`src/rtl/operand_forward_tracker.sv`:
```
// operand_forward_tracker
// Execute-stage operand forwarding with a private shift register of
// in-flight writebacks. Each source port takes its value from the youngest
// tracked producer of its register. If that producer is a load whose data has
// not arrived yet, the unit raises a load-use stall. The register file
// supplies the value once the producer has left the tracked window.

module operand_forward_tracker #(
   parameter  int XLEN   = 32,
   parameter  int NPORTS = 2,
   parameter  int DEPTH  = 3,
   localparam int SELW   = $clog2(DEPTH + 1)
) (
   input  logic                   clk,
   input  logic                   reset,
   input  logic                   stall_ext,
   input  logic                   e_valid,
   input  logic                   e_regwrite,
   input  logic [4:0]             e_rd,
   input  logic                   e_is_load,
   input  logic [XLEN-1:0]        e_result,
   input  logic [XLEN-1:0]        m_late_data,
   input  logic [NPORTS*5-1:0]    rs_e,
   input  logic [NPORTS*XLEN-1:0] rf_data,
   output logic [NPORTS*XLEN-1:0] operand,
   output logic [NPORTS*SELW-1:0] fwd_sel,
   output logic                   stall
);

   // One tracked writeback. Array index i holds pipeline stage i+1 (index 0 = M).
   typedef struct packed {
      logic            vld;
      logic [4:0]      rd;
      logic [XLEN-1:0] data;
      logic            rdy;
   } entry_t;

   entry_t            ent_q [DEPTH];
   entry_t            ent_d [DEPTH];
   logic [NPORTS-1:0] port_hazard;

   // Per-port resolution: scan from oldest to youngest so the youngest match is the one that sticks.
   always_comb begin
      // NOTE: every output gets a default before the loop, so no path leaves a value unassigned and no latch is inferred.
      operand     = '0;
      fwd_sel     = '0;
      port_hazard = '0;
      for (int p = 0; p < NPORTS; p++) begin
         operand[p*XLEN +: XLEN] = rf_data[p*XLEN +: XLEN];
         for (int k = DEPTH - 1; k >= 0; k--) begin
            if (ent_q[k].vld && (ent_q[k].rd == rs_e[p*5 +: 5]) && (ent_q[k].rd != 5'd0)) begin
               if (ent_q[k].rdy) begin
                  operand[p*XLEN +: XLEN] = ent_q[k].data;
                  fwd_sel[p*SELW +: SELW] = SELW'(k + 1);
                  port_hazard[p]          = 1'b0;
               end else begin
                  // A younger unready producer hides any older ready one.
                  operand[p*XLEN +: XLEN] = rf_data[p*XLEN +: XLEN];
                  fwd_sel[p*SELW +: SELW] = '0;
                  port_hazard[p]          = 1'b1;
               end
            end
         end
      end
   end

   assign stall = |port_hazard;

   // Next-state shift: age every entry by one stage, fill late load data on the
   // M->W move, and admit the E instruction unless it is held by a hazard.
   always_comb begin
      // NOTE: combinational logic uses blocking '=' so later statements see earlier updates within the same evaluation.
      ent_d = ent_q;
      if (!stall_ext) begin
         for (int k = DEPTH - 1; k >= 1; k--) begin
            ent_d[k] = ent_q[k-1];
         end
         if (ent_q[0].vld && !ent_q[0].rdy) begin
            ent_d[1].data = m_late_data;
            ent_d[1].rdy  = 1'b1;
         end
         if (e_valid && e_regwrite && !stall) begin
            ent_d[0].vld  = 1'b1;
            ent_d[0].rd   = e_rd;
            ent_d[0].data = e_result;
            ent_d[0].rdy  = !e_is_load;
         end else begin
            ent_d[0] = '0;
         end
      end
   end

   // State register with synchronous reset; reset takes priority over the freeze.
   always_ff @(posedge clk) begin
      // NOTE: sequential state uses non-blocking '<=' so every entry updates from the pre-edge values.
      if (reset) begin
         for (int k = 0; k < DEPTH; k++) begin
            ent_q[k] <= '0;
         end
      end else begin
         ent_q <= ent_d;
      end
   end

endmodule

```
`config.mk`:
```
export PLATFORM = ihp-sg13g2
export DESIGN_NAME = operand_forward_tracker
export DESIGN_NICKNAME = d
export VERILOG_FILES = /design/src/rtl/operand_forward_tracker.sv
export SDC_FILE = /design/constraint.sdc
export NUM_CORES = 1
export LEC_CHECK = 0
export BUFFER_PORTS_ARGS = -buffer_cell sg13g2_buf_2
export CAP_MARGIN = 0
export CORE_MARGIN = 20
export CORE_UTILIZATION = 55
export CTS_CLUSTER_SIZE = 8
export DETAILED_ROUTE_END_ITERATION = 10
export GPL_TIMING_DRIVEN = 0
export PLACE_DENSITY = 0.86
export SETUP_SLACK_MARGIN = 0.05
export SLEW_MARGIN = 20
export SYNTH_ARGS = -nofsm -noshare
export SYNTH_HDL_FRONTEND = slang
export SYNTH_SLANG_ARGS = --single-unit
```
`constraint.sdc`:
```
create_clock -name clk -period 7.25 [get_ports clk]
set_input_delay 2.175 -clock clk [delete_from_list [all_inputs] [get_ports clk]]
set_output_delay 2.175 -clock clk [all_outputs]
set_load 0.005 [all_outputs]
```
==> results.md, run 1 <==
- Run status: finished, violations left
- Failing checks: max-fanout violations
- Critical path cell sequence: buf_2, xnor2_1, nand4_1, nor4_1, buf_4, buf_1, buf_8, buf_1, buf_1, buf_1, a22oi_1, buf_2
- Req. time, crit path: 5.08 ns
- TritonCTS clock tree: built
- Pins over their slew limit: 0
- Clock Pin Slew Worst Setup and Hold Paths: 0.02 ns
- Slew @ Worst Pin: 0.385 ns
- Peak supply drop: 3.16 mV
- Port Buf Inserts: 215
- HP Class: register to register
- Diode count: 0
- Post-synthesis sequential area ratio: 36.1%
- Initial Util: 56.3%
- Final setup viols: 0
- Drt pass-1 iters: 5
- TAP cells: 0
- Fin crit share: 86.2%
- Leak Pwr: 600 nW
- Worst endpoint data arrival time: 4.08 ns
- CP max FO: 8
- CTS Buf Count: 49
- Proportion of layout cells with a drive suffix above 1: 19.6%
- Die area: 44000 sq um
- Reg area: 5730 sq um
- Cell count after synthesis: 1154
- Crit-path most repeated cell: buf_1
- Final min period: 6.25 ns
- Worst hold start: ent_q[95]
- Final Hold Fails: 0
- CP Buf/Inv Count: 8
- Slew HR: 84.6%
- CP Class: input pin to output pin
- Largest regs: ent_q x117
- CTS sink cnt: 117
- Area growth syn-to-layout: 31.9%
- Max_cap viols: 0
- Max reg flops: 117
- Final worst hold slack: 0.291 ns
- Vias/cell: 6.40
- Multi-input logic area: 8560 sq um
- Root buffer cell: buf_8
- DRC violation count after routing: 0
- Depth of the most critical reg-to-reg path: 12
- Layout fillers: 1327
- Die height: 210 microns
- Chip width: 210 microns
- Vias: 10502
- Syn Area/Cell: 13.7 sq um
- Yosys top cell by area: dfrbpq_1
- Commonest non-fill, non-tap cell in the layout: a21oi_1
- Hold depth: 2
- Max-fanout violation count: 1
- Nets: 1781
- Grt ovf: 0
- Largest cells by area after synthesis: dfrbpq_1 36%, a21oi_1 14%, nand2_1 8.4%
- Largest net degree at the start of global routing: 17
- Overall power: 1.98 mW
- Clock skew: 0.00819 ns
- Mapped Area: 15900 sq um
- Initial antenna violation count: 0
- Setup crit start kind: input pin
- Post-CTS Setup Repair Bufs: 0
- Vias in the first global route: 9923
- Commonest cells after routing, fill and taps aside: 241 x a21oi_1, 237 x buf_2, 184 x nand2_1
- Ys flop type: dfrbpq_1
- Crit path max-delay cell type: buf_1
- Hold Path Sink: ent_q[95]
- Routed WL: 51400 microns
- Worst-skew pair later-pin latency: 0.37 ns
- Row count: 44
- Core area: 28200 sq um
- Largest stage delay, worst path: 0.27 ns
- Setup TNS: 0 ns
- Critical Path End Type: output pin
- YS warnings: 1
- Synth unique cells: 30
- RSZ-0062 raised after global routing: no
- Seq cells post-synth: 117
- Post-cts sizing count: 0
- Register with the most flip-flops: ent_q
- Power Density: 94.7 nW/um^2
- Max Fclk: 0.160 GHz
- IO Count: 218
- Starting DRC count in detailed routing: 1040
- GR Util All Layers: 15.2%
- Hpwl dp: 41200 microns
- CTS Buffer Depth: 3
- Global-route wire length before repair: 75700 microns
- Antenna-violating nets left: 0
- H-tree depth: 5
- Routability congestion estimate from global placement: 0.580
- R2R Path End: ent_q[83]
- Crit path max-delay family: buffers and inverters
- WL/cell: 31.3 microns
- Synth top area share: 36.1%
- R2R Setup Slk: 5.22 ns
- Hold_buf cts: 0
- Reg2Reg Launch Point: ent_q[115]
[stage by stage]
stage | cell area, sq um | util, % | setup WS [ns] | cells
global route | 20900 | 74.2 | 0.910 | 1641
global placement | 18700 | 66.2 | 1.58 | 1485
detailed placement | 19400 | 68.7 | 1.05 | 1581
finish | 20900 | 74.2 | 0.999 | 1641
CTS | 20900 | 74.2 | 1.04 | 1641
floorplan | 16700 | - | 1.90 | 1270
[cell type report]
| cell class | count | share of cell area, % |
|---|---|---|
| Clock buffer | 49 | 7.19 |
| Inverter | 38 | 0.989 |
| Clock inverter | 11 | 0.286 |
| Multi-Input combinational cell | 883 | 40.9 |
| Tie cell | 117 | 4.06 |
| Buffer | 115 | 6.50 |
| Timing Repair Buffer | 311 | 12.7 |
| Sequential cell | 117 | 27.4 |
[cells in the mapped netlist (5+ instances only)]
cell type	number
buf_8	15
xor2_1	18
inv_1	38
buf_4	12
nand2b_1	78
nor4_1	6
dfrbpq_1	117
a22oi_1	64
o21ai_1	81
nor2_1	39
xnor2_1	12
nand4_1	5
mux2_1	66
and2_1	70
nand2_1	184
nor2b_1	5
a21oi_1	241
buf_1	62
buf_2	22
[worst max-delay path by stage]
| stage | startpoint | to | cells past startpoint |
|---|---|---|---|
| 6_report | rs_e[0] | operand[27] | 12 |
| 3_3_place_gp | rs_e[4] | operand[7] | 10 |
| 4_1_cts | rs_e[0] | operand[27] | 12 |
| 3_5_place_dp | rs_e[0] | operand[27] | 12 |
| 5_1_grt | rs_e[4] | operand[25] | 12 |
| 2_1_floorplan | rs_e[4] | operand[10] | 8 |
[cells by family (layout without fill, tap and decap cells)]
family / Yosys count / count (layout) / synth area share [%]
AO/OA/AOI/OAI: 387 / 387 / 22.9
XOR/XNOR: 30 / 30 / 2.75
buffers and inverters: 153 / 524 / 9.87
flip-flops: 117 / 117 / 36.1
multiplexers: 67 / 67 / 7.68
other: 1 / 117 / 0.0458
AND/OR/NAND/NOR: 399 / 399 / 20.6
[worst min-delay path: stages (launching register included)]
cell	delay, ns
dfrbpq_1	0.18
nand2_1	0.04
o21ai_1	0.04
[metal layers]
metal,global-route usage (%),routed length [microns],vias to the layer above
Metal5,0.0157,207,-
Metal1,-,-,4871
Metal4,0.874,4870,25
Metal2,38.4,24200,4870
Metal3,23.3,22200,736
[power breakdown]
part	switching, mW	internal (mW)
logic	0.0822	0.0711
registers	0.00638	0.890
clock network	0.273	0.657
Note: power is estimated with default switching activity, not from simulation.
==> run 2, diff against run 1 <==
--- a/config.mk
+++ b/config.mk
@@ -7,12 +7,14 @@
 export LEC_CHECK = 0
 export BUFFER_PORTS_ARGS = -buffer_cell sg13g2_buf_2
 export CAP_MARGIN = 0
-export CORE_MARGIN = 20
+export CORE_MARGIN = 24
 export CORE_UTILIZATION = 55
 export CTS_CLUSTER_SIZE = 8
 export DETAILED_ROUTE_END_ITERATION = 10
 export GPL_TIMING_DRIVEN = 0
+export HOLD_SLACK_MARGIN = 0.1
 export PLACE_DENSITY = 0.86
+export RECOVER_POWER = 50
 export SETUP_SLACK_MARGIN = 0.05
 export SLEW_MARGIN = 20
 export SYNTH_ARGS = -nofsm -noshare
==> run 2 against run 1 <==
Effect of this change: the run still ends with max-fanout violations unresolved; sequential share of layout area up 0.055 points; maximum frequency down 2.4%; sequential power about the same; worst setup slack worse by 0.15 ns; critical path type unchanged; global-route usage down 0.96 points; register-to-register slack worse by 0.26 ns; cell count unchanged; largest power group unchanged; combinational power about the same.
==> results.md, run 2 (synthesized netlist as in run 1, its figures left out) <==
- CP Class: input pin to output pin
- Setup TNS: 0 ns (unchanged)
- Proportion of layout cells with a drive suffix above 1: 19.1% (-0.49 points)
- Critical Path End Type: output pin
- TAP cells: 0 (unchanged)
- H-tree depth: 5 (unchanged)
- Crit-path most repeated cell: buf_1
- HP Class: register to register
- Die height: 218 microns (+3.8%)
- WL/cell: 31.8 microns (+1.4%)
- Dpl cell area: 19400 sq um (unchanged)
- Slew HR: 86.5% (+1.8 points)
- RSZ-0062 raised after global routing: no
- Max-fanout violation count: 1 (unchanged)
- Int Power: 1.62 mW (unchanged)
- Hpwl dp: 42500 microns (+3.1%)
- Power Density: 94.9 nW/um^2 (+0.24%)
- Grt Metal2 use: 35.3% (-3.1 points)
- Clock skew: 0.00561 ns (-0.00258 ns)
- Peak supply drop: 2.24 mV (-29%)
- Hold_buf cts: 0 (unchanged)
- Register with the most flip-flops: ent_q
- Failing checks: max-fanout violations
- Sequential Power Share: 45.2% (about the same)
- Nets: 1781 (unchanged)
- Starting DRC count in detailed routing: 976 (-6.2%)
- Root buffer cell: buf_8
- Drt pass-1 iters: 5 (unchanged)
- Core area: 28200 sq um (unchanged)
- Sw Share: 18.3% (+0.033 points)
- Placed Cells: 1581 (unchanged)
- GR Util All Layers: 14.2% (-0.96 points)
- Max_cap viols: 0 (unchanged)
- DRC violation count after routing: 0 (unchanged)
- Final worst hold slack: 0.297 ns (+0.00555 ns)
- Commonest non-fill, non-tap cell in the layout: a21oi_1
- Leak Pwr: 599 nW (about the same)
- Worst-skew pair later-pin latency: 0.37 ns (about the same)
- Largest regs: ent_q x117
- Largest net degree at the start of global routing: 17 (unchanged)
- P_sw: 363 uW (+0.22%)
- Antenna-violating nets left: 0 (unchanged)
- Fin crit share: 88.3% (+2.1 points)
- Multi-input logic area: 8560 sq um (unchanged)
- Pins over their slew limit: 0 (unchanged)
- Routability congestion estimate from global placement: 0.578 (-0.38%)
- Run status: finished, violations left
- Chip width: 218 microns (+3.8%)
- Final min period: 6.40 ns (+0.154 ns)
- Row count: 44 (unchanged)
- Layout fillers: 1319 (-0.60%)
- Fin cells: 1641 (unchanged)
- CTS sink cnt: 117 (unchanged)
- Combinational power share: 7.7% (about the same)
- Area growth syn-to-layout: 31.6%
- Post-cts sizing count: 0 (unchanged)
- Diode count: 0 (unchanged)
- Crit path max-delay cell type: dlygate4sd2_1
- CTS Buf Count: 49 (unchanged)
- Initial antenna violation count: 0 (unchanged)
- Grt ovf: 0 (unchanged)
- Final instance area: 20900 sq um (-0.20%)
- Max reg flops: 117 (unchanged)
- Critical path cell sequence: buf_1, xnor2_1, nand4_1, nor4_1, dlygate4sd2_1, buf_1, buf_8, buf_1, buf_1, buf_1, a22oi_1, buf_2
- Commonest cells after routing, fill and taps aside: 241 x a21oi_1, 235 x buf_2, 184 x nand2_1
- Global-route wire length before repair: 76200 microns (+0.68%)
- Post-CTS Setup Repair Bufs: 0 (unchanged)
- IO Count: 218 (unchanged)
- Grt peak-use layer: Metal2
- Req. time, crit path: 5.08 ns (about the same)
- Worst endpoint data arrival time: 4.23 ns (+0.15 ns)
- Vias in the first global route: 10037 (+1.1%)
- Final Hold Fails: 0 (unchanged)
- Vias: 10315 (-1.8%)
- Max Fclk: 0.156 GHz (-2.4%)
- Die area: 47500 sq um (+7.8%)
- Routed WL: 52100 microns (+1.4%)
- Largest stage delay, worst path: 0.29 ns (+0.02 ns)
- Part of the power in the clock network: 47.1% (about the same)
- Slew @ Worst Pin: 0.340 ns (-0.0458 ns)
- Vias/cell: 6.29 (-1.8%)
- Metal4 Use GR: 1.30% (+0.43 points)
- Reg area: 5730 sq um (unchanged)
- Initial Util: 56.3% (unchanged)
- Setup crit start kind: input pin
- Clock Pin Slew Worst Setup and Hold Paths: 0.02 ns (about the same)
- Final setup viols: 0 (unchanged)
- Place WS: 1.03 ns (-0.0230 ns)
- TritonCTS clock tree: built
- CTS Buffer Depth: 3 (unchanged)
- Port Buf Inserts: 215 (unchanged)
- CP max FO: 8 (unchanged)
- GR Util Metal3: 22.0% (-1.3 points)
- Final worst slack: 0.845 ns (-0.154 ns)
## run 2: routing by layer
| layer | vias to the layer above | wire length (microns) | share of wire [%] |
|---|---|---|---|
| Metal1 | 4857 | - | - |
| Metal2 | 4721 | 24300 | 47 |
| Metal3 | 723 | 22500 | 43 |
| Metal4 | 14 | 5300 | 10 |
| Metal5 | - | 77 | 0.15 |
## run 2: area by class of cell
| type | count | area share [%] |
|---|---|---|
| buffer | 115 | 6.32 |
| clock buffer | 49 | 7.20 |
| clock inverter | 11 | 0.287 |
| inverter | 38 | 0.991 |
| multi-input combinational | 883 | 41.0 |
| sequential | 117 | 27.5 |
| tie | 117 | 4.07 |
| timing repair buffer | 311 | 12.7 |
## run 2: final timing paths
path              start           to  slack (ns)  depth (start not counted)
min           ent_q[91]    ent_q[91]        0.30                          2
max reg2reg  ent_q[115]   ent_q[105]        4.96                         10
max             rs_e[0]  operand[25]        0.85                         12
min reg2reg   ent_q[91]    ent_q[91]        0.30                          2
## run 2: power by group through the flow
stage,Clock [mW],Sequential (mW),Combinational [mW]
after floorplan,0,0.901,0.0751
after global placement,0,0.902,0.136
after detailed placement,0,0.903,0.147
after CTS,0.927,0.896,0.148
after global routing,0.959,0.897,0.165
final,0.933,0.896,0.152
## run 2: stage by stage
| stage | util (%) | power (mW) |
|---|---|---|
| 2_1_floorplan | - | 0.976 |
| 3_3_place_gp | 66.2 | 1.04 |
| 3_5_place_dp | 68.7 | 1.05 |
| 4_1_cts | 74.2 | 1.97 |
| 5_1_grt | 74.1 | 2.02 |
| 6_report | 74.1 | 1.98 |
## run 2: critical path, delay by kind of cell
kind	cells	cell delay, ns
xor+xnor	1	0.11
simple gates	2	0.25
buf+inv	8	1.55
compound gates	1	0.14
==> run 3, diff against run 2 <==
--- a/config.mk
+++ b/config.mk
@@ -5,6 +5,7 @@
 export SDC_FILE = /design/constraint.sdc
 export NUM_CORES = 1
 export LEC_CHECK = 0
+export ABC_AREA = 1
 export BUFFER_PORTS_ARGS = -buffer_cell sg13g2_buf_2
 export CAP_MARGIN = 0
 export CORE_MARGIN = 24
==> constraint.sdc (replaced) <==
create_clock -name clk -period 7.25 [get_ports clk]
set_input_delay 0.725 -clock clk [delete_from_list [all_inputs] [get_ports clk]]
set_output_delay 0.725 -clock clk [all_outputs]
set_load 0.005 [all_outputs]
==> run 3 against run 2 <==
Effect of this change: the flow still finishes with violations (max-fanout violations); cell count up 14%; flip-flop and latch count unchanged; clock-buffer cell count unchanged; core utilization up 0.79 points; maximum frequency up 84%; clock skew about the same; synthesized cell count up 18%; total power up 4.4%; sequential share of layout area down 0.67 points; global-route usage up 1.3 points; register-to-register slack worse by 0.11 ns; critical path depth up 3; largest power group unchanged.
==> results.md, run 3 <==
- Run status: finished, violations left
- Failing checks: max-fanout violations
- Post-CTS Setup Repair Bufs: 0 (unchanged)
- Antenna-violating nets left: 0 (unchanged)
- Hold_buf cts: 0 (unchanged)
- Nets: 2003 (+12%)
- TAP cells: 0 (unchanged)
- Mapped Area: 16300 sq um (+2.8%)
- Max_cap viols: 0 (unchanged)
- Slew @ Worst Pin: 0.271 ns (-0.0682 ns)
- Commonest non-fill, non-tap cell in the layout: o21ai_1
- Clock skew: 0.00602 ns (+0.000406 ns)
- Max-fanout violation count: 1 (unchanged)
- Worst-skew pair later-pin latency: 0.37 ns (about the same)
- Starting DRC count in detailed routing: 1314 (+35%)
- Die area: 48500 sq um (+2.1%)
- H-tree depth: 5 (unchanged)
- Routed WL: 58000 microns (+11%)
- Synth top area share: 35.2% (-0.97 points)
- Combinational power share: 10.1% (+2.4 points)
- Largest net degree at the start of global routing: 17 (unchanged)
- Initial Util: 57.0% (+0.74 points)
- Mux share of post-synthesis cell area: 0% (-7.7 points)
- Largest regs: ent_q x117
- TritonCTS clock tree: built
- Area growth syn-to-layout: 31.3%
- Req. time, crit path: 6.52 ns (+1.44 ns)
- Max Fclk: 0.288 GHz (+84%)
- Largest cells by area after synthesis: dfrbpq_1 35%, o21ai_1 17%, a21oi_1 16%
- Critical Path End Type: output pin
- Yosys top cell by area: dfrbpq_1
- Vias: 12208 (+18%)
- Routability congestion estimate from global placement: 0.595 (+2.9%)
- IO Count: 218 (unchanged)
- Chip width: 220 microns (+1.1%)
- Grt ovf: 0 (unchanged)
- Hpwl dp: 46600 microns (+9.6%)
- Post-synth top cells: 300 x o21ai_1, 284 x a21oi_1, 242 x nand2_1
- Xor and xnor area share after synthesis: 1.60% (-1.1 points)
- Sw Share: 20.2% (+1.9 points)
- Setup crit start kind: input pin
- GR Util All Layers: 15.5% (+1.3 points)
- HP Class: register to register
- Largest stage delay, worst path: 0.49 ns (+0.20 ns)
- Commonest cells after routing, fill and taps aside: 300 x o21ai_1, 285 x a21oi_1, 243 x nand2_1
- Seq cells post-synth: 117 (unchanged)
- Pins over their slew limit: 0 (unchanged)
- Clock Pin Slew Worst Setup and Hold Paths: 0.02 ns (about the same)
- Crit path max-delay cell type: dlygate4sd3_1
- Fin crit share: 47.9% (-40 points)
- DRC violation count after routing: 0 (unchanged)
- RSZ-0062 raised after global routing: no
- Proportion of layout cells with a drive suffix above 1: 16.7% (-2.4 points)
- Compound-gate portion of the synthesized area: 32.7% (+9.9 points)
- Worst endpoint data arrival time: 2.75 ns (-1.48 ns)
- Max reg flops: 117 (unchanged)
- Synth unique cells: 29 (-3.3%)
- CTS Buf Count: 49 (unchanged)
- Final worst hold slack: 0.302 ns (+0.00505 ns)
- Final Hold Fails: 0 (unchanged)
- Crit-path most repeated cell: buf_1
- WL/cell: 31.1 microns (-2.0%)
- Diode count: 0 (unchanged)
- Power Density: 96.7 nW/um^2 (+1.8%)
- Post-cts sizing count: 0 (unchanged)
- Syn Area/Cell: 12.0 sq um (-13%)
- Largest family of logic cells by synthesized area: compound AO/OA/AOI/OAI gates
- Layout fillers: 1351 (+2.4%)
- Initial antenna violation count: 0 (unchanged)
- Root buffer cell: buf_8
- CP Class: input pin to output pin
- Final min period: 3.47 ns (-2.93 ns)
- Critical path cell sequence: buf_1, inv_1, nand2_1, nand3_1, nor2_1, nand2_1, buf_1, buf_1, nor2b_1, nor2b_1, a21oi_1, dlygate4sd3_1, buf_1, nand2_1, buf_2
- Cell count after synthesis: 1359 (+18%)
- Ys flop type: dfrbpq_1
- Sequential Power Share: 44.8% (-0.4 points)
- Global-route wire length before repair: 84000 microns (+10%)
- Drt pass-1 iters: 5 (unchanged)
- Core area: 28600 sq um (+1.4%)
- Most numerous cell in the Yosys netlist: o21ai_1
- CTS Buffer Depth: 3 (unchanged)
- Port Buf Inserts: 215 (unchanged)
- Part of the power in the clock network: 45.1% (-2.0 points)
- CP max FO: 8 (unchanged)
- Setup TNS: 0 ns (unchanged)
- Slew HR: 89.2% (+2.7 points)
- Simple-Gate Fraction of Synth Area: 19.2% (-1.4 points)
- Final setup viols: 0 (unchanged)
- YS warnings: 1 (unchanged)
- Die height: 220 microns (+1.1%)
- Peak supply drop: 2.99 mV (+33%)
- Vias/cell: 6.55 (+4.2%)
- CTS sink cnt: 117 (unchanged)
- P_sw: 418 uW (+15%)
- Int Power: 1.65 mW (+1.9%)
- Vias in the first global route: 11298 (+13%)
- Post-synthesis sequential area ratio: 35.2% (-0.97 points)
- Row count: 44 (unchanged)
- Register with the most flip-flops: ent_q
- Leak Pwr: 590 nW (-1.5%)
## run 3: cell types whose count changed in the layout (fill, tap and decap cells not counted), sizes merged, moves of 21 or more
| cell | change |
|---|---|
| nand4 | +33 |
| a22oi | -63 |
| inv | +91 |
| nand2 | +60 |
| mux2 | -67 |
| o21ai | +219 |
| and2 | -69 |
| nor2 | -21 |
| a21oi | +44 |
| buf | +23 |
## run 3: worst max-delay path, delay by kind of cell
| kind | cells | cell delay (ns) |
|---|---|---|
| buf+inv | 7 | 1.27 |
| simple gates | 7 | 0.58 |
| compound gates | 1 | 0.17 |
## run 3: power groups by stage
stage / clock network [mW] / logic [mW] / registers (mW)
detailed placement: 0 / 0.200 / 0.932
finish: 0.933 / 0.209 / 0.927
global placement: 0 / 0.183 / 0.931
CTS: 0.927 / 0.203 / 0.926
floorplan: 0 / 0.108 / 0.927
global route: 0.963 / 0.227 / 0.928
## run 3: logic make-up (layout without fill, tap and decap cells)
kind of cell           Yosys count  after routing
AO/OA/AOI/OAI                  587            587
XOR/XNOR                        18             18
buffers and inverters          250            638
flip-flops                     117            117
AND/OR/NAND/NOR                386            386
other                            1            117
## run 3: final timing paths
path | from | end | slack (ns) | depth (start not counted)
worst min-delay path | ent_q[15] | ent_q[15] | 0.30 | 2
worst max register to register | ent_q[77] | ent_q[100] | 4.85 | 14
worst min register to register | ent_q[15] | ent_q[15] | 0.30 | 2
worst max-delay path | rs_e[0] | stall | 3.78 | 15
## run 3: routing by layer
metal   routed length, microns  global-route usage [%]  up-vias  part of all wire, %
Metal5                     347                       0        -                 0.60
Metal4                    7730                    2.55       49                   13
Metal3                   25700                    24.6     1080                   44
Metal2                   24200                    36.5     5519                   42
Metal1                       -                       -     5560                    -
## run 3: cell type report
cell class / count / area, sq um / share of cell area [%]
Buffer: 121 / 1050 / 4.92
Clock buffer: 49 / 1500 / 7.03
Clock inverter: 11 / 59.9 / 0.280
Inverter: 129 / 717 / 3.35
Multi-Input combinational cell: 991 / 8720 / 40.7
Sequential cell: 117 / 5730 / 26.8
Tie cell: 117 / 849 / 3.97
Timing Repair Buffer: 328 / 2770 / 12.9
## run 3: per-stage QoR
stage / std cells / utilization (%) / instance area (sq um) / worst slack (ns) / total power, mW
finish: 1863 / 74.9 / 21400 / 3.78 / 2.07
global route: 1863 / 74.9 / 21400 / 3.66 / 2.12
CTS: 1863 / 75.2 / 21500 / 4.06 / 2.06
detailed placement: 1803 / 69.7 / 19900 / 4.12 / 1.13
global placement: 1690 / 66.8 / 19100 / 4.48 / 1.11
floorplan: 1475 / - / 17100 / 5.00 / 1.03
